==> config.mk <==
export PLATFORM = asap7
export DESIGN_NAME = wb_write_arbiter
export DESIGN_NICKNAME = d
export VERILOG_FILES = /design/src/rtl/wb_pkg.sv /design/src/rtl/wb_load_fifo.sv /design/src/rtl/wb_write_arbiter.sv
export SDC_FILE = /design/constraint.sdc
export NUM_CORES = 1
export LEC_CHECK = 0
export BUFFER_PORTS_ARGS = -buffer_cell BUFx2_ASAP7_75t_R
export CORE_MARGIN = 0.75
export CORE_UTILIZATION = 40
export CORNER = WC
export CTS_CLUSTER_DIAMETER = 30
export DETAILED_ROUTE_END_ITERATION = 8
export PLACE_DENSITY = 0.59
export RECOVER_POWER = 25
export SYNTH_ARGS = -nofsm -noshare
export SYNTH_HDL_FRONTEND = slang
export SYNTH_SLANG_ARGS = --single-unit
==> constraint.sdc <==
# times in ps, capacitances in fF
create_clock -name clk -period 390 [get_ports clk]
set_clock_uncertainty 15 [all_clocks]
set_input_delay 39 -clock clk [delete_from_list [all_inputs] [get_ports clk]]
set_output_delay 39 -clock clk [all_outputs]
set_load 2 [all_outputs]
==> src/rtl/wb_pkg.sv <==
// Shared constants and the queued-write entry type for the register-file write-back path.
package wb_pkg;
    localparam int DATA_W   = 16;
    localparam int REG_AW   = 3;
    localparam int NUM_REGS = 2 ** REG_AW;
    localparam int WB_DEPTH = 4;

    typedef struct packed {
        logic              live;
        logic [REG_AW-1:0] rd;
        logic [DATA_W-1:0] data;
    } wb_entry_t;
endpackage

==> src/rtl/wb_load_fifo.sv <==
// In-order load-result queue with per-entry kill by destination register and busy-bit reduction.
module wb_load_fifo
    import wb_pkg::*;
#(
    parameter int DEPTH = WB_DEPTH
) (
    input  logic                     clk,
    input  logic                     rst,
    input  logic                     enq,
    input  logic [REG_AW-1:0]        enq_rd,
    input  logic [DATA_W-1:0]        enq_data,
    input  logic                     deq,
    input  logic                     squash,
    input  logic [REG_AW-1:0]        squash_rd,
    output wb_entry_t                head,
    output logic                     empty,
    output logic                     ready,
    output logic [$clog2(DEPTH):0]   count,
    output logic [NUM_REGS-1:0]      busy
);
    localparam int PW = $clog2(DEPTH);
    localparam logic [PW:0] FULL_CNT = (PW + 1)'(DEPTH);

    logic [REG_AW-1:0] rd_mem   [DEPTH];
    logic [DATA_W-1:0] data_mem [DEPTH];
    logic [DEPTH-1:0]  live;
    logic [PW-1:0]     wr_ptr;
    logic [PW-1:0]     rd_ptr;

    // Kill is applied before the enqueue so a same-edge load with the squashed rd stays live.
    always_ff @(posedge clk) begin
        if (rst) begin
            live   <= '0;
            wr_ptr <= '0;
            rd_ptr <= '0;
            count  <= '0;
        end else begin
            for (int i = 0; i < DEPTH; i++) begin
                if (squash && live[i] && rd_mem[i] == squash_rd)
                    live[i] <= 1'b0;
            end
            if (deq) begin
                live[rd_ptr] <= 1'b0;
                rd_ptr       <= rd_ptr + 1'b1;
            end
            if (enq) begin
                live[wr_ptr] <= 1'b1;
                wr_ptr       <= wr_ptr + 1'b1;
            end
            case ({enq, deq})
                2'b10:   count <= count + 1'b1;
                2'b01:   count <= count - 1'b1;
                default: count <= count;
            endcase
        end
    end

    always_ff @(posedge clk) begin
        if (enq) begin
            rd_mem[wr_ptr]   <= enq_rd;
            data_mem[wr_ptr] <= enq_data;
        end
    end

    always_comb begin
        busy = '0;
        for (int i = 0; i < DEPTH; i++) begin
            if (live[i])
                busy[rd_mem[i]] = 1'b1;
        end
    end

    assign head  = '{live: live[rd_ptr], rd: rd_mem[rd_ptr], data: data_mem[rd_ptr]};
    assign empty = (count == '0);
    assign ready = (count < FULL_CNT);
endmodule

==> src/rtl/wb_write_arbiter.sv <==
// Register-file write-port arbiter: ALU results first, then queued loads in order.
// Optional WB_BYPASS_EN lets a load skip the empty queue when the ALU is idle.
module wb_write_arbiter
    import wb_pkg::*;
#(
    parameter int DEPTH = WB_DEPTH
) (
    input  logic                   clk,
    input  logic                   rst,
    input  logic                   alu_valid,
    input  logic [REG_AW-1:0]      alu_rd,
    input  logic [DATA_W-1:0]      alu_data,
    input  logic                   ld_valid,
    input  logic [REG_AW-1:0]      ld_rd,
    input  logic [DATA_W-1:0]      ld_data,
    output logic                   ld_ready,
    output logic                   rf_we,
    output logic [REG_AW-1:0]      rf_rd,
    output logic [DATA_W-1:0]      rf_wdata,
    output logic [NUM_REGS-1:0]    busy,
    output logic [$clog2(DEPTH):0] fifo_count
);
    wb_entry_t head;
    logic      fifo_empty;
    logic      bypass_take;
    logic      enq;
    logic      deq;

`ifdef WB_BYPASS_EN
    assign bypass_take = ld_valid & fifo_empty & ~alu_valid;
`else
    assign bypass_take = 1'b0;
`endif

    assign enq = ld_valid & ld_ready & ~bypass_take;
    assign deq = ~alu_valid & ~fifo_empty;

    wb_load_fifo #(.DEPTH(DEPTH)) u_fifo (
        .clk       (clk),
        .rst       (rst),
        .enq       (enq),
        .enq_rd    (ld_rd),
        .enq_data  (ld_data),
        .deq       (deq),
        .squash    (alu_valid),
        .squash_rd (alu_rd),
        .head      (head),
        .empty     (fifo_empty),
        .ready     (ld_ready),
        .count     (fifo_count),
        .busy      (busy)
    );

    // Output register stage: a killed head consumes its slot but produces no write.
    always_ff @(posedge clk) begin
        if (rst) begin
            rf_we    <= 1'b0;
            rf_rd    <= '0;
            rf_wdata <= '0;
        end else if (alu_valid) begin
            rf_we    <= 1'b1;
            rf_rd    <= alu_rd;
            rf_wdata <= alu_data;
        end else if (!fifo_empty) begin
            rf_we <= head.live;
            if (head.live) begin
                rf_rd    <= head.rd;
                rf_wdata <= head.data;
            end
        end else if (bypass_take) begin
            rf_we    <= 1'b1;
            rf_rd    <= ld_rd;
            rf_wdata <= ld_data;
        end else begin
            rf_we <= 1'b0;
        end
    end
endmodule

==> asap7_excerpts/config.mk <==
# Excerpt of asap7/config.mk
# The design's config.mk overrides what is set with ?=.
export DONT_USE_CELLS          = *x1p*_ASAP7* *xp*_ASAP7*
export DONT_USE_CELLS          += SDF* ICG*
export IO_PLACER_H             ?= M4
export IO_PLACER_V             ?= M5
export MIN_ROUTING_LAYER       ?= M2
export MIN_CLK_ROUTING_LAYER   ?= M4
export MAX_ROUTING_LAYER       ?= M7
==> asap7_excerpts/tech.lef <==
# Excerpt of asap7/lef/asap7_tech_1x_201209.lef
LAYER M1
  TYPE ROUTING ;
  DIRECTION VERTICAL ;
  PITCH 0.036 ;
  WIDTH 0.018 ;
END M1
LAYER M2
  TYPE ROUTING ;
  DIRECTION HORIZONTAL ;
  WIDTH 0.018 ;
  PITCH 0.045 0.036 ;
END M2
LAYER M3
  TYPE ROUTING ;
  DIRECTION VERTICAL ;
  PITCH 0.036 ;
  WIDTH 0.018 ;
END M3
LAYER M4
  TYPE ROUTING ;
  DIRECTION HORIZONTAL ;
  PITCH 0.048 ;
  WIDTH 0.024 ;
END M4
LAYER M5
  TYPE ROUTING ;
  DIRECTION VERTICAL ;
  PITCH 0.048 ;
  WIDTH 0.024 ;
END M5
LAYER M6
  TYPE ROUTING ;
  DIRECTION HORIZONTAL ;
  PITCH 0.064 ;
  WIDTH 0.032 ;
END M6
LAYER M7
  TYPE ROUTING ;
  DIRECTION VERTICAL ;
  PITCH 0.064 ;
  WIDTH 0.032 ;
  TYPE ROUTING ;
  DIRECTION VERTICAL ;
END M7
# Excerpt of asap7/lef/asap7sc7p5t_28_R_1x_220121a.lef
SITE asap7sc7p5t
  CLASS CORE ;
  SIZE 0.054 BY 0.270 ;
END asap7sc7p5t
==> asap7_excerpts/setRC.tcl <==
# Excerpt of asap7/setRC.tcl
# Resistance in kohm and capacitance in fF, per um of wire. Final timing uses extracted values instead.
set_layer_rc -layer M2 -resistance 4.62311E-02 -capacitance 1.84542E-01
set_layer_rc -layer M3 -resistance 3.63251E-02 -capacitance 1.53955E-01
set_layer_rc -layer M4 -resistance 2.03083E-02 -capacitance 1.89434E-01
set_layer_rc -layer M5 -resistance 1.93005E-02 -capacitance 1.71593E-01
set_layer_rc -layer M6 -resistance 1.18619E-02 -capacitance 1.76146E-01
set_layer_rc -layer M7 -resistance 1.25311E-02 -capacitance 1.47030E-01
set_wire_rc -signal -resistance 3.23151E-02 -capacitance 1.73323E-01
set_wire_rc -clock -resistance 5.13971E-02 -capacitance 1.44549E-01
==> asap7_excerpts/cells.lib <==
/* Excerpt of the cell library that the flow read, with its values unchanged. It holds, for a
   selection of cell families, the type with the most total area after synthesis of the first run.
   Some cells of the worst setup path after layout of the first run are included. Delay tables are
   given for some arcs of that path, cut to the rows and columns near its slews and loads. Further
   tables are examples, with their first few index points only. Units and nominal conditions, the
   same in each file, are given once. Other cells, attributes and tables are omitted. */
/* asap7/lib/NLDM/asap7sc7p5t_AO_RVT_SS_nldm_211120.lib.gz */
library (asap7sc7p5t_AO_RVT_SS_nldm_211120) {
  delay_model : table_lookup;
  capacitive_load_unit (1,ff);
  leakage_power_unit : "1pW";
  time_unit : "1ps";
  voltage_unit : "1V";
  input_threshold_pct_fall : 50;
  input_threshold_pct_rise : 50;
  nom_temperature : 100;
  nom_voltage : 0.63;
  output_threshold_pct_fall : 50;
  output_threshold_pct_rise : 50;
  slew_lower_threshold_pct_fall : 10;
  slew_lower_threshold_pct_rise : 10;
  slew_upper_threshold_pct_fall : 90;
  slew_upper_threshold_pct_rise : 90;
  operating_conditions (PVT_0P63V_100C) {
    process : 1;
    temperature : 100;
    voltage : 0.63;
  }
  power_lut_template (power_template_7x7_x1) {
    variable_1 : input_transition_time;
    variable_2 : total_output_net_capacitance;
  }
  cell (AO21x1_ASAP7_75t_R) {
    area : 0.08748;
    leakage_power () {
      value : 1595.57;
    }
    pin (Y) {
      direction : output;
      function : "(A1 * A2) + (B)";
      internal_power () {
        related_pin : "B";
        when : "(!A1 * !A2)";
        rise_power (power_template_7x7_x1) {
          index_1 ("5, 10, 20");
          index_2 ("0.72, 1.44");
          values ( \
            "0.0825674, 0.085276", \
            "0.0801757, 0.0829891", \
            "0.0757783, 0.0782676" \
          );
        }
      }
    }
    pin (A1) {
      direction : input;
      capacitance : 0.514506;
    }
    pin (A2) {
      direction : input;
      capacitance : 0.528252;
    }
    pin (B) {
      direction : input;
      capacitance : 0.529141;
    }
  }
}
/* asap7/lib/NLDM/asap7sc7p5t_INVBUF_RVT_SS_nldm_220122.lib.gz */
library (asap7sc7p5t_INVBUF_RVT_SS_nldm_211120) {
  lu_table_template (delay_template_7x7_x1) {
    variable_1 : input_net_transition;
    variable_2 : total_output_net_capacitance;
  }
  cell (INVx1_ASAP7_75t_R) {
    area : 0.04374;
    pin (Y) {
      direction : output;
      function : "!A";
      timing () {
        related_pin : "A";
        timing_sense : negative_unate;
        timing_type : combinational;
        cell_fall (delay_template_7x7_x1) {
          index_1 ("40, 80, 160");
          index_2 ("1.44, 2.88, 5.76");
          values ( \
            "23.5335, 31.9242, 45.8725", \
            "32.2549, 44.0278, 61.344", \
            "43.8698, 60.0924, 84.6722" \
          );
        }
      }
    }
    pin (A) {
      direction : input;
      capacitance : 0.578766;
    }
  }
}
/* asap7/lib/NLDM/asap7sc7p5t_SEQ_RVT_SS_nldm_220123.lib */
library (asap7sc7p5t_SEQ_RVT_SS_nldm_220123) {
  lu_table_template (delay_template_7x7) {
    variable_1 : input_net_transition;
    variable_2 : total_output_net_capacitance;
  }
  power_lut_template (passive_power_template_7x1) {
    variable_1 : input_transition_time;
  }
  cell (DFFHQNx1_ASAP7_75t_R) {
    area : 0.2916;
    leakage_power () {
      value : 3148.24;
    }
    pin (QN) {
      direction : output;
      function : "IQN";
      timing () {
        related_pin : "CLK";
        timing_sense : non_unate;
        timing_type : rising_edge;
        cell_rise (delay_template_7x7) {
          index_1 ("40, 80, 160");
          index_2 ("1.44, 2.88, 5.76");
          values ( \
            "88.81, 101.323, 122.435", \
            "99.1698, 111.686, 132.8", \
            "113.873, 126.389, 147.51" \
          );
        }
      }
    }
    pin (CLK) {
      direction : input;
      capacitance : 0.446638;
      internal_power () {
        when : "(!D * !QN)";
        fall_power (passive_power_template_7x1) {
          index_1 ("5, 10, 20");
          values ( \
            "0.451302, 0.449199, 0.445102" \
          );
        }
      }
    }
    pin (D) {
      direction : input;
      capacitance : 0.524726;
    }
    ff (IQN,IQNN) {
      clocked_on : "CLK";
      next_state : "!D";
    }
  }
}
/* asap7/lib/NLDM/asap7sc7p5t_SIMPLE_RVT_SS_nldm_211120.lib.gz */
library (asap7sc7p5t_SIMPLE_RVT_SS_nldm_211120) {
  lu_table_template (delay_template_7x7_x1) {
    variable_1 : input_net_transition;
    variable_2 : total_output_net_capacitance;
  }
  cell (AND2x2_ASAP7_75t_R) {
    area : 0.08748;
    pin (Y) {
      direction : output;
      function : "(A * B)";
      timing () {
        related_pin : "A";
        timing_sense : positive_unate;
        timing_type : combinational;
        cell_fall (delay_template_7x7_x1) {
          index_1 ("20, 40, 80");
          index_2 ("1.44, 2.88");
          values ( \
            "34.9035, 39.6551", \
            "42.3114, 47.0452", \
            "54.4402, 59.4088" \
          );
        }
      }
    }
    pin (A) {
      direction : input;
      capacitance : 0.447496;
    }
    pin (B) {
      direction : input;
      capacitance : 0.490388;
    }
  }
  cell (NOR2x1_ASAP7_75t_R) {
    area : 0.08748;
    leakage_power () {
      value : 1352.53;
    }
    pin (Y) {
      direction : output;
      function : "(!A * !B)";
    }
    pin (A) {
      direction : input;
      capacitance : 0.940205;
    }
    pin (B) {
      direction : input;
      capacitance : 0.955654;
    }
  }
  cell (OR2x2_ASAP7_75t_R) {
    area : 0.08748;
    pin (Y) {
      direction : output;
      function : "(A) + (B)";
      timing () {
        related_pin : "B";
        timing_sense : positive_unate;
        timing_type : combinational;
        cell_fall (delay_template_7x7_x1) {
          index_1 ("20, 40, 80");
          index_2 ("1.44, 2.88");
          values ( \
            "38.7949, 44.0292", \
            "45.0362, 50.2291", \
            "54.9314, 60.3567" \
          );
        }
      }
    }
    pin (A) {
      direction : input;
      capacitance : 0.473034;
    }
    pin (B) {
      direction : input;
      capacitance : 0.486821;
    }
  }
}
## After elaboration in Yosys (flattened, before gate mapping)

Memory sizes are Yosys's and may differ from the RTL's. A register that Yosys moved wholly into a read port is not among the register bits.
Cells that the tools add are included.

| operators by class | value |
|---|---|
| equal/unequal tests | 7 |
| div/mod/pow operators | 0 |
| bitwise gates (word level) | 10 |
| reduce and logical (&&, ||, !) cells | 18 |
| add/sub/neg operators | 4 |
| shift-type cells | 0 |
| $mul | 0 |
| $lt $le $gt $ge | 13 |
| mux-type cells | 44 |

Operators by type and width:

| kind | count |
|---|---|
| 2-to-1 mux 16 bit | 3 |
| 2-to-1 mux 8 bit | 4 |
| bitwise OR 8 bit | 3 |
| 2-to-1 mux 1 bit | 19 |
| less-than comparator 3 x 4 -> 1 bit (second input constant) | 4 |
| logical AND 1 bit | 14 |
| demux 1 bit (select 3 bit) | 4 |
| equality test 3 bit | 4 |
| greater-or-equal comparator 3 x 1 -> 1 bit (second input constant) | 4 |
| 2-to-1 mux 4 bit | 3 |
| 2-to-1 mux 3 bit | 3 |
| 2-to-1 mux 2 bit | 4 |
| less-than comparator 2 x 3 -> 1 bit (second input constant) | 2 |
| case mux 3 bit (2 select lines) | 1 |
| adder 2 x 1 -> 2 bit (second input constant) | 2 |
| bitwise AND 4 bit | 1 |
| demux 1 bit (select 2 bit) | 2 |
| greater-or-equal comparator 2 x 1 -> 1 bit (second input constant) | 2 |
| NOT 4 bit | 1 |
| bitwise OR 4 bit | 1 |
| nonzero test 2 bit | 2 |
| adder 3 x 1 -> 3 bit (second input constant) | 1 |
| zero test 3 bit | 1 |
| less-than comparator 3 bit (second input constant) | 1 |
| 8 further kinds | 10 |

| word-level totals | value |
|---|---|
| memory bits (writable) | 76 |
| memories kept | 2 |
| bits in read-only memories | 0 |
| bits in registers | 31 |
| input port bits | 42 |
| bits in latches | 0 |
| output and inout bits | 32 |
| logic and storage cells | 105 |

Memories:

| name | words | bits a word | read ports | clocked after Yosys merged registers in | wr ports | RTL line | RTL |
|---|---|---|---|---|---|---|---|
| u_fifo.data_mem | 4 | 16 | 1 | 1 | 1 | wb_load_fifo.sv:25 | `logic [DATA_W-1:0] data_mem [DEPTH];` |
| u_fifo.rd_mem | 4 | 3 | 5 | 1 | 1 | wb_load_fifo.sv:24 | `logic [REG_AW-1:0] rd_mem [DEPTH];` |

## Logic depth before layout (Yosys ltp)

Gate-level depths: netlist of the first run.
An unclocked memory read counts as a cell.

| logic depth | value |
|---|---|
| depth in word-level cells | 12 |
| mapped depth | 7 |
| depth with buffers taken out | 5 |

## Cells and area by module

From an unflattened synthesis of the first run, not the netlist that was laid out.

| unflattened totals | value |
|---|---|
| cells, all modules | 691 |
| area, all modules | 83.748 µm² |

Modules (own cells, without submodules):

| module | cells each | instances | area an instance (µm²) | seq. area each (µm²) |
|---|---|---|---|---|
| wb_load_fifo | 536 | 1 | 65.333 | 25.952 |
| wb_write_arbiter | 155 | 1 | 18.415 | 5.832 |

## Worst setup path after synthesis of the first run

Ideal clock, no wire load.

| path | value |
|---|---|
| path type | flip-flop to flip-flop |
| start | register u_fifo.count[2] |
| end | register u_fifo.wr_ptr[1] |
| cell stages (with the launch flop) | 7 |
| data required time | 346.6 ps |
| slack | -22.7 ps |
| path buffers | 1 |
| arrival time | 369.3 ps |
| library setup time | 28.4 ps |
| period minus slack after synthesis | 412.7 ps |
| cells stage by stage | DFFHQNx1 NAND2x1 NOR2x1 AND2x2 BUFx3 OR3x1 INVx1 |

| on the way | value |
|---|---|
| word-level cells in the longest chain between the ends | 2 |

Ends and longest elaborated chain:

| what | RTL line | RTL |
|---|---|---|
| start: declaration | wb_load_fifo.sv:18 | `output logic [$clog2(DEPTH):0] count,` |
| start signal: assignment | wb_load_fifo.sv:51 | `2'b10: count <= count + 1'b1;` |
| start signal: assignment | wb_load_fifo.sv:52 | `2'b01: count <= count - 1'b1;` |
| start signal: assignment | wb_load_fifo.sv:53 | `default: count <= count;` |
| less-than comparator 3 bit | wb_load_fifo.sv:75 | `assign ready = (count < FULL_CNT);` |
| bitwise AND 1 bit | wb_write_arbiter.sv:35 | `assign enq = ld_valid & ld_ready & ~bypass_take;` |
| end signal: assignment | wb_load_fifo.sv:48 | `wr_ptr <= wr_ptr + 1'b1;` |
| end: declaration | wb_load_fifo.sv:27 | `logic [PW-1:0] wr_ptr;` |

No other way between the ends.
A chain may end at the register's enable or synchronous reset.

## Worst setup path after layout of the first run

| path | value |
|---|---|
| start | register u_fifo.live[3] |
| end | output port busy[0] |

| on the way | value |
|---|---|
| word-level cells in the longest chain between the ends | 1 |

Ends and longest elaborated chain:

| what | RTL line | RTL |
|---|---|---|
| start: declaration | wb_load_fifo.sv:26 | `logic [DEPTH-1:0] live;` |
| start signal: assignment | wb_load_fifo.sv:33 | `live <= '0;` |
| start signal: indexed assignment | wb_load_fifo.sv:40 | `live[i] <= 1'b0;` |
| start signal: indexed assignment | wb_load_fifo.sv:43 | `live[rd_ptr] <= 1'b0;` |
| 2-to-1 mux 8 bit | wb_load_fifo.sv:68 | `if (live[i])` |
| end: declaration | wb_write_arbiter.sv:20 | `output logic [NUM_REGS-1:0] busy,` |

No other way between the ends.

## Use of the excerpt's cells after synthesis of the first run

Cells by type:

| library cell | count | total area (µm²) |
|---|---|---|
| DFFHQNx1 | 109 | 31.784 |
| AO21x1 | 120 | 10.498 |
| NOR2x1 | 92 | 8.048 |
| AND2x2 | 54 | 4.724 |
| INVx1 | 59 | 2.581 |
| OR2x2 | 24 | 2.100 |
| other types (25) | 171 | 19.960 |
| total | 629 | 79.694 |

## Slew, load and delay along the final worst setup path of the first run

Extracted parasitics: loads include the wires, and delays are computed at the effective capacitance, not at the whole load.

| start of the path | value |
|---|---|
| path type | flip-flop to output port |
| clock arrival at the launching flip-flop | 96.7 ps |

Arc by arc:

| library cell | pins | edge in and out | wire delay to the input (ps) | input slew (ps) | load (fF) | cell delay (ps) |
|---|---|---|---|---|---|---|
| DFFHQNx1 | CLK -> QN | rise -> rise | 0.0 | 45.4 | 2.82 | 102.1 |
| INVx1 | A -> Y | rise -> fall | 0.3 | 58.6 | 1.50 | 28.0 |
| AND2x2 | A -> Y | fall -> fall | 0.1 | 29.5 | 2.82 | 42.8 |
| AO33x2 | A3 -> Y | fall -> fall | 0.4 | 23.5 | 0.76 | 64.9 |
| OR2x2 | B -> Y | fall -> fall | 0.1 | 20.9 | 1.14 | 38.0 |
| BUFx6f | A -> Y | fall -> fall | 0.0 | 15.7 | 2.20 | 26.5 |

| end of the path | value |
|---|---|
| arrival time | 400.0 ps |
| data required time | 336.0 ps |
| slack | -64.0 ps |

==> metrics, run 1 <==
Final Hold Viols 0; CP peak stage delay 102 ps; FF-to-FF End rf_wdata[12]$_SDFFE_PP0P_; floorplan row count 52; synth warn 1; Reg2Reg Setup Slack -42 ps; GRT Util Overall under 10%; first-pass GRT wire length ~2.8 mm; Post-Syn Area 79.7 um2; DIE WIDTH around 16 um; insertion delay to the later sink of the worst-skew pair between 90 and 100 ps; maximum clock rate approximately 2.2 GHz; gr busiest metal M2; Core Area 198 um2; Setup WS post-layout -64.0 ps; top-area cell type share of the netlist area between 30 and 40%; HP Start alu_data[8]; GR Util M3 17.1%; synthesized flop and latch total roughly 110; vias in the first global route 5719; cell internal pwr around 720 uW; drt total wl 1.74 mm; Setup CP Type flop to output port; post-synthesis cell type count 31; crit start category flop; via count just over 6000; initial core utilization around two fifths; Worst R2R Path Depth 7; fin crit period approximately 450 ps; detailed placement HPWL approximately 1.2 mm; Reg clk slew, reported paths slightly below 50 ps; CTS Sinks 109; Clk pwr share between 10% and 20%; # setup viols final 27; P_sw between 300 and 400 uW; CTS tree built; Die Ht ~16 um; drt first-iter violations roughly 110; Final #Nets between 800 and 900; layout cell share with drive strength beyond 1 44.4%; Sw Ratio between 20 and 30%; Max Cap Viol 0; DRT antenna net count 0; CTS buffer count 9; status finished with violations; worst slew pin tran ~140 ps; syn_area_per_cell roughly 0.13 um2; CP cell instances INVx1, AND2x2, AO33x2, OR2x2, BUFx6f; RSZ-0062 raised after global routing yes; via/cell ratio 6.65; drt first pass iters 4; asr flop ratio synth 0%; Slowest cell on crit path DFFHQNx1; largest net degree at the start of global routing 34; CP Max Fanout 4; P_leak roughly 1.3 uW; Overall Power 1030 uW; violated checks setup timing; cell count after synthesis between 600 and 700; max-slew violations 0; pwr dens between 10000 and 15000 mW/mm2; Buf/Inv on CP 2; Required @ worst endpoint ~340 ps; ant diodes 0; num ports 74; Worst VDD drop ~2600 uV; number of H-tree levels 3; Reg power frac roughly 44%; Placer Congestion 0.573; Hold Path Sink rf_wdata[8]$_SDFFE_PP0P_; wire per inst between 1.5 and 2 um; Synth area leader DFFHQNx1; Primary FF master, synth DFFHQNx1; pre-CTS setup slack -23.0 ps; CTS Root Cell BUFx4; Max Root-Sink Buffers 2; PortBufs 73; Comb pwr share between 40% and 50%; die area 244 um2; Largest delay share family, worst path flip-flops; top cells by area, synth DFFHQNx1, AO21x1, NOR2x1; GRT overflow 0; DRC viols 0; Slew HR between 50% and 60%; period utilization 116%; CP Data Arrival Time 400 ps; Critical Path End Type output port; hold depth 5; Worst Hold Class input port to flop; Hold Slack 3.46 ps; M4 usage under 10%; syn nets around 670; Seq/Total Area, Yosys approximately 40%; Area Overhead vs Synth 26.7%; M2 Track Usage GR 21.6%
==> per-layer routing <==
metal  vias up  wire length (um)
M1        2465                 -
M2        3233               782
M3         288               799
M4          48               122
M5           0                37
M6           0                 0
M7           -                 0
==> cells in the mapped netlist (2+ instances only) <==
cell type,count
AO21x1,120
DFFHQNx1,109
NOR2x1,92
INVx1,59
AND2x2,54
BUFx2,36
OR2x2,24
OR4x1,24
AO222x2,19
OAI21x1,19
XNOR2x2,15
AO32x1,9
AND3x1,8
OR3x1,6
AO33x2,4
BUFx3,4
NAND2x1,4
AO221x1,3
BUFx12f,3
BUFx6f,3
AND2x4,2
AND4x1,2
OA21x2,2
==> repair_timing <==
| action | in CTS | in global routing |
|---|---|---|
| cloned | 3 | 0 |
| gates resized for setup | 65 | 21 |
| endpoints found under the setup margin | 33 | 57 |
| pin swaps | 45 | 22 |
| hold buffers | 50 | 1 |
| setup buffers | 36 | 7 |
| hold endpoints to repair | 93 | 1 |
==> worst max-delay path by stage <==
| stage | start | endpoint | slack, ps | depth (start not counted) |
|---|---|---|---|---|
| detailed placement | flop | rf_wdata[12]$_SDFFE_PP0P_ | -23 | 6 |
| CTS | u_fifo.live[0]$_SDFF_PP0_ | busy[0] | -59 | 6 |
| finish | u_fifo.live[3]$_SDFF_PP0_ | busy[0] | -64 | 5 |
| global placement | flop | rf_wdata[12]$_SDFFE_PP0P_ | -22 | 6 |
| floorplan | flop | rf_wdata[10]$_SDFFE_PP0P_ | -19 | 7 |
| global route | u_fifo.live[3]$_SDFF_PP0_ | busy[0] | -75 | 5 |
==> power groups by stage <==
stage	registers, uW	logic, uW	clock network [uW]
finish	449	424	160
global route	454	444	170
CTS	448	413	163
detailed placement	464	355	0
global placement	464	352	0
floorplan	448	311	0
==> cells by family after synthesis <==
group | count (synthesis) | share of synthesized area [%]
AO/OA/AOI/OAI | 179 | 23.6
XOR/XNOR | 15 | 3.02
AND/OR/NAND/NOR | 218 | 24.7
buffers and inverters | 108 | 8.82
flip-flops | 109 | 39.9
==> cell type report <==
type / instances / area, um2
repair buffers: 206 / 18.1
multi-input cells: 412 / 43.1
clock buffers: 13 / 1.88
clock inverters: 3 / 0.248
inverters: 61 / 2.81
flip-flops and latches: 109 / 31.8
fillers: 1058 / 96.9
well taps: 104 / 3.03
==> tightest hold or removal path, delay by kind of cell <==
family | cells | cell delay [ps]
AO/OA/AOI/OAI | 2 | 46
buffers and inverters | 2 | 36
AND/OR/NAND/NOR | 1 | 24
==> registers in the layout, indices dropped and copies added (netlist names), 2 cells and up, named ones only <==
name / flops
rf_rd: 3
rf_wdata: 16
u_fifo.count: 3
u_fifo.data_mem: 64
u_fifo.live: 4
u_fifo.rd_mem: 12
u_fifo.rd_ptr: 2
u_fifo.wr_ptr: 2
==> per-stage QoR <==
step / std cells / instance area [um2] / setup TNS, ps / utilization [%]
6_report: 908 / 101 / -935 / 51.0
3_3_place_gp: 799 / 87.9 / -289 / 44.4
5_1_grt: 908 / 101 / -1201 / 51.0
2_1_floorplan: 629 / 79.8 / -320 / -
3_5_place_dp: 799 / 87.9 / -323 / 44.4
4_1_cts: 904 / 99.5 / -911 / 50.3
==> placed cells by master (no fill, tap or decap), drive strengths merged <==
| cell type | netlist | final |
|---|---|---|
| AND2 | 56 | 56 |
| AND3 | 8 | 8 |
| AND4 | 2 | 2 |
| AO21 | 120 | 120 |
| AO221 | 3 | 3 |
| AO222 | 19 | 19 |
| AO32 | 9 | 9 |
| AO33 | 4 | 4 |
| AOI221 | 1 | 1 |
| BUF | 47 | 219 |
| DFFHQN | 109 | 109 |
| INV | 61 | 64 |
| NAND2 | 4 | 4 |
| NOR2 | 93 | 93 |
| NOR3 | 1 | 1 |
| OA21 | 2 | 2 |
| OA211 | 1 | 1 |
| OAI21 | 19 | 19 |
| OAI22 | 1 | 1 |
| OR2 | 24 | 24 |
| OR3 | 6 | 6 |
| OR4 | 24 | 24 |
| XNOR2 | 15 | 15 |
(Power assumes the default switching activity.)
==> inputs of run 2 (changes only) <==
--- a/config.mk
+++ b/config.mk
@@ -5,7 +5,7 @@
 export SDC_FILE = /design/constraint.sdc
 export NUM_CORES = 1
 export LEC_CHECK = 0
-export BUFFER_PORTS_ARGS = -buffer_cell BUFx2_ASAP7_75t_R
+export BUFFER_PORTS_ARGS = -buffer_cell BUFx4_ASAP7_75t_R
 export CORE_MARGIN = 0.75
 export CORE_UTILIZATION = 40
 export CORNER = WC
==> run 2 against run 1 <==
The run still ends with setup timing unresolved. Fmax decreased by 0.40%. Via count decreased by 1.2%. Critical path type unchanged. Clock-buffer cell count shrank 2. Sequential power grew 1%. Global-route usage about the same. Critical endpoint is now busy[3]. Sequential share of layout area increased by 0.17 points.
==> metrics, run 2 (same netlist as run 1, synthesis figures left out) <==
Critical Path Stages 5 (unchanged); layout cell share with drive strength beyond 1 44.2% (-0.24 points); top flop regs u_fifo.data_mem x64, rf_wdata x16, u_fifo.rd_mem x12; maximum clock rate 2.19 GHz (-0.40%); CP cell instances BUFx3, NOR2x2, AO32x1, AO221x1, BUFx4f; GRT Util Overall 8.76% (+0.024 points); Layout Cells excl Fill 901 (-0.77%); pre-CTS setup slack -22.4 ps (+0.587 ps); Placer Congestion 0.567 (-1.1%); fin crit period 456 ps (+1.83 ps); first-pass GRT wire length 2.76 mm (+0.36%); CTS tree built; cell internal pwr 698 uW (-3.3%); max-slew violations 0 (unchanged); CP Data Arrival Time 402 ps (+2 ps); Setup CP Type flop to output port; CTS Root Cell BUFx4; Buf/Inv on CP 2 (unchanged); P_leak 1.33 uW (+1.1%); number of H-tree levels 3 (unchanged); Area Overhead vs Synth 26.1%; Final #Nets 834 (-0.83%); pwr dens 10000 mW/mm2 (-1.9%); worst slew pin tran 123 ps (-15.7 ps); drt first pass iters 4 (unchanged); Final Hold Viols 0 (unchanged); Overall Power 1010 uW (-2.4%); P_sw 309 uW (-0.15%); Sw Ratio 30.7% (+0.68 points); Critical Path End Type output port; DRT antenna net count 0 (unchanged); Reg clk slew, reported paths 48 ps (about the same); Slowest cell on crit path DFFHQNx1; Placed Cells incl. Taps 802 (+0.38%); insertion delay to the later sink of the worst-skew pair 97 ps (about the same); vias in the first global route 5715 (-0.070%); drt total wl 1.73 mm (-0.92%); drt first-iter violations 162 (+49%); wire per inst 1.91 um (-0.15%); num ports 74 (unchanged); CTS buffer count 9 (unchanged); leading cell types in the layout, fill and taps excluded AO21x1, DFFHQNx1, NOR2x1; Max Cap Viol 0 (unchanged); Required @ worst endpoint 336 ps (about the same); Hold Slack 13.7 ps (+10.2 ps); Die Ht 15.6 um (unchanged); Slew HR 61.6% (+4.9 points); CP peak stage delay 110 ps (+8 ps); Reg power frac 45.1% (+1.6 points); violated checks setup timing; fill count 994 (-6.0%); Comb pwr share 41.6% (+0.5 points); largest net degree at the start of global routing 37 (+8.8%); initial core utilization 40.3% (unchanged); Max Root-Sink Buffers 2 (unchanged); # setup viols final 29 (+7.4%); crit start category flop; die area 244 um2 (unchanged); CP Max Fanout 4 (unchanged); DIE WIDTH 15.6 um (unchanged); via/cell ratio 6.61 (-0.48%); floorplan row count 52 (unchanged); DRC viols 0 (unchanged); RSZ-0062 raised after global routing yes; Setup WS post-layout -65.8 ps (-1.83 ps); period utilization 117% (+0.47 points); commonest non-fill, non-tap cell in the layout AO21x1; max FFs per register 64 (unchanged); status finished with violations; Most flops, register u_fifo.data_mem; Worst Hold Class input port to flop; Worst R2R Path Depth 7 (unchanged); Worst VDD drop 3040 uV (+17%); Largest delay share family, worst path flip-flops; detailed placement HPWL 1.21 mm (+1.6%); Core Area 198 um2 (unchanged); PortBufs 73 (unchanged); ant diodes 0 (unchanged); hold depth 5 (unchanged); via count 5959 (-1.2%); Clk pwr share 13.4% (-2.1 points); GRT overflow 0 (unchanged); CTS Sinks 109 (unchanged)
[run 2: changes by cell type in the layout (fill, tap and decap cells not counted), sizes merged]
cell  previous run  this run
BUF            219       210
INV             64        66
[run 2: area by class of cell]
class	instances	area, um2	share of cell area (%)
inverters	61	2.78	2.77
clock inverters	5	0.394	0.392
repair buffers	199	19.4	19.3
multi-input cells	412	41.8	41.6
clock buffers	11	1.24	1.23
well taps	104	3.03	3.02
flip-flops and latches	109	31.8	31.7
[run 2: final timing paths]
kind | startpoint | endpoint | slack [ps]
worst max register to register | flop | rf_wdata[11]$_SDFFE_PP0P_ | -33
worst min-delay path | alu_data[6] | rf_wdata[6]$_SDFFE_PP0P_ | 14
worst max-delay path | u_fifo.rd_mem[0][0]$_DFFE_PP_ | busy[3] | -66
worst min register to register | rf_wdata[0]$_SDFFE_PP0P_ | rf_wdata[0]$_SDFFE_PP0P_ | 85
[run 2: stage by stage]
stage                     setup TNS (ps)  utilization, %  area [um2]
final                              -1009            50.8         100
after global routing               -1388            50.8         100
after CTS                          -1014            50.4        99.8
after detailed placement            -319            45.6        90.3
after global placement              -341            45.6        90.3
after floorplan                     -320               -        79.8
[run 2: worst min-delay path, stage by stage]
cell and delay [ps]:
BUFx4 34, INVx1 12, AO222x2 34, OR4x1 24, OAI21x1 11
[run 2: power groups by stage]
| stage | Combinational (uW) | Sequential (uW) | Clock (uW) |
|---|---|---|---|
| floorplan | 311 | 448 | 0 |
| global placement | 364 | 469 | 0 |
| detailed placement | 368 | 469 | 0 |
| CTS | 414 | 454 | 137 |
| global route | 438 | 460 | 145 |
| finish | 419 | 454 | 135 |
[run 2: repair_timing]
action	4_1_cts	5_1_grt
setup buffers	39	5
endpoints found under the setup margin	31	61
pin swaps	21	20
gates cloned	4	0
hold buffers	38	1
resized for setup	55	11
hold endpoints to repair	76	2
[run 2: layer usage]
metal  part of all wire (%)  track usage, %  wire, um  up-vias
M7                        0               0         0        -
M6                        0               0         0        0
M5                      2.6            2.25        44        0
M4                      6.9            1.83       119       50
M3                       46            17.0       790      271
M2                       45            21.6       770     3187
M1                        -               -         -     2451
==> inputs of run 3 (changes only) <==
--- a/config.mk
+++ b/config.mk
@@ -13,6 +13,7 @@
 export DETAILED_ROUTE_END_ITERATION = 8
 export PLACE_DENSITY = 0.59
 export RECOVER_POWER = 25
+export SKIP_CTS_REPAIR_TIMING = 1
 export SYNTH_ARGS = -nofsm -noshare
 export SYNTH_HDL_FRONTEND = slang
 export SYNTH_SLANG_ARGS = --single-unit
==> run 3 against run 2 <==
The run still ends with setup timing unresolved. Routed wire length barely moved. Worst setup slack gained 1.1 ps. Global-route usage is 0.46 points lower. Worst hold slack worse by 1.4 ps. Clock-buffer cell count stayed put. Register-to-register slack worse by 15 ps. Final area decreased by 0.90%. Via count decreased by 1.4%. Cell count fell by 1.2%. Fmax up 0.24%. Clock power about the same. Sequential share of layout area grew 0.30 points. Largest power group unchanged.
==> metrics, run 3 (same netlist as run 1, synthesis figures left out) <==
status finished with violations; violated checks setup timing; Reg clk slew, reported paths 48 ps (about the same); max-slew violations 0 (unchanged); Final Util 50.3% (-0.46 points); Worst R2R Path Depth 6 (-1); num ports 74 (unchanged); CP Max Fanout 4 (unchanged); max FFs per register 64 (unchanged); Placed Cells incl. Taps 802 (unchanged); detailed placement HPWL 1.21 mm (unchanged); crit start category flop; Worst Hold Class input port to flop; worst slew pin tran 121 ps (-1.95 ps); Critical Path End Type output port; Required @ worst endpoint 336 ps (about the same); GRT Util Overall 8.30% (-0.46 points); Multi-input gate area 42.3 um2 (+1.3%); RSZ-0062 raised after global routing yes; Critical Path Sink busy[5]; largest net degree at the start of global routing 37 (unchanged); insertion delay to the later sink of the worst-skew pair 97 ps (about the same); FF/Latch Area 31.8 um2 (about the same); Max Root-Sink Buffers 2 (unchanged); Placer Congestion 0.567 (unchanged); M3 WL 796 um (+0.76%); drt total wl 1.72 mm (about the same); CP peak stage delay 108 ps (-2 ps); leading cell types in the layout, fill and taps excluded AO21x1, DFFHQNx1, NOR2x1; initial core utilization 40.3% (unchanged); Die Ht 15.6 um (unchanged); M4 wire length 116 um (-2.5%); number of H-tree levels 3 (unchanged); layout cell share with drive strength beyond 1 43.1% (-1.0 points); Final #Nets 823 (-1.3%); ant diodes 0 (unchanged); CTS Root Cell BUFx4; FF-to-FF End rf_wdata[12]$_SDFFE_PP0P_; drt first-iter violations 127 (-22%); GRT overflow 0 (unchanged); P_leak 1.29 uW (-2.4%); CTS Sinks 109 (unchanged); Clk pwr share 13.5% (about the same); PortBufs 73 (unchanged); Area Overhead vs Synth 24.9%; DIE WIDTH 15.6 um (unchanged); via/cell ratio 6.60 (-0.17%); CTS tree built; Layout Cells excl Fill 890 (-1.2%); Placement Cell Area 90.3 um2 (unchanged); setup TNS -1188 ps (-179 ps); DRT antenna net count 0 (unchanged); cell internal pwr 696 uW (-0.22%); Slew HR 62.2% (+0.61 points); Worst VDD drop 3050 uV (+0.36%); Final Hold Viols 0 (unchanged); period utilization 117% (-0.28 points); die area 244 um2 (unchanged); Setup WS post-layout -64.7 ps (+1.09 ps); CP cell instances BUFx3, NOR2x2, AO32x1, AO221x1, BUFx6f; wire per inst 1.94 um (+1.2%); top flop regs u_fifo.data_mem x64, rf_wdata x16, u_fifo.rd_mem x12; fin area 99.6 um2 (-0.90%); commonest non-fill, non-tap cell in the layout AO21x1; Core Area 198 um2 (unchanged); maximum clock rate 2.20 GHz (+0.24%); Reg power frac 45.4% (+0.3 points); Reg2Reg Setup Slack -48 ps (-15 ps); pwr dens 10100 mW/mm2 (+0.78%); Sw Ratio 30.7% (+0.066 points); DRC viols 0 (unchanged); CP startpoint u_fifo.rd_mem[0][0]$_DFFE_PP_; vias in the first global route 5271 (-7.8%); fin crit period 455 ps (-1.09 ps); drt first pass iters 4 (unchanged); CTS buffer count 9 (unchanged); Hold Slack 12.3 ps (-1.39 ps); # setup viols final 29 (unchanged); floorplan row count 52 (unchanged); Comb pwr share 41.1% (-0.5 points); M2 Wirelength 766 um (-0.52%); Setup CP Type flop to output port; Most flops, register u_fifo.data_mem; fill count 1005 (+1.1%); via count 5876 (-1.4%); Slowest cell on crit path DFFHQNx1; first-pass GRT wire length 2.60 mm (-5.8%); P_sw 310 uW (about the same); Max Cap Viol 0 (unchanged); CP Data Arrival Time 401 ps (about the same)
## run 3: cell types whose count changed in the layout (fill, tap and decap cells not counted), sizes merged
cell,before,now
BUF,210,199
## run 3: critical path: cells and delay by family, from the launching register on
| kind | cells | cell delay, ps |
|---|---|---|
| AOI/OAI and AO/OA | 2 | 101 |
| and+or+nand+nor | 1 | 19 |
| buffers and inverters | 2 | 74 |
| DFF | 1 | 108 |
## run 3: area by class of cell
class	instances	area share [%]
inverters	61	2.77
multi-input cells	412	42.5
clock inverters	5	0.395
clock buffers	11	1.24
flip-flops and latches	109	32.0
well taps	104	3.05
repair buffers	188	18.0
## run 3: worst min path at each step
stage	cells past startpoint	end	start
after floorplan	1	u_fifo.data_mem[3][9]$_DFFE_PP_	ld_data[9]
after global placement	2	u_fifo.data_mem[2][3]$_DFFE_PP_	ld_data[3]
after detailed placement	2	u_fifo.data_mem[3][10]$_DFFE_PP_	ld_data[10]
after CTS	2	u_fifo.data_mem[2][4]$_DFFE_PP_	ld_data[4]
after global routing	5	rf_wdata[2]$_SDFFE_PP0P_	alu_data[2]
final	5	rf_wdata[2]$_SDFFE_PP0P_	alu_data[2]
## run 3: stage by stage
step	setup WS, ps	total power (uW)
2_1_floorplan	-18.7	759
3_3_place_gp	-22.5	834
3_5_place_dp	-22.4	837
4_1_cts	-94.4	964
5_1_grt	-81.7	1040
6_report	-64.7	1010
## run 3: power by group through the flow
stage	clock network (uW)	logic [uW]	registers, uW
floorplan	0	311	448
global placement	0	364	469
detailed placement	0	368	469
CTS	137	369	457
global route	145	433	463
finish	136	414	458
## run 3: per-layer routing
| layer | vias to the layer above | share of wire [%] | track usage, % |
|---|---|---|---|
| M7 | - | 0 | 0 |
| M6 | 0 | 0 | 0 |
| M5 | 0 | 2.6 | 2.34 |
| M4 | 52 | 6.7 | 2.26 |
| M3 | 267 | 46 | 15.3 |
| M2 | 3128 | 44 | 20.7 |
| M1 | 2429 | - | - |
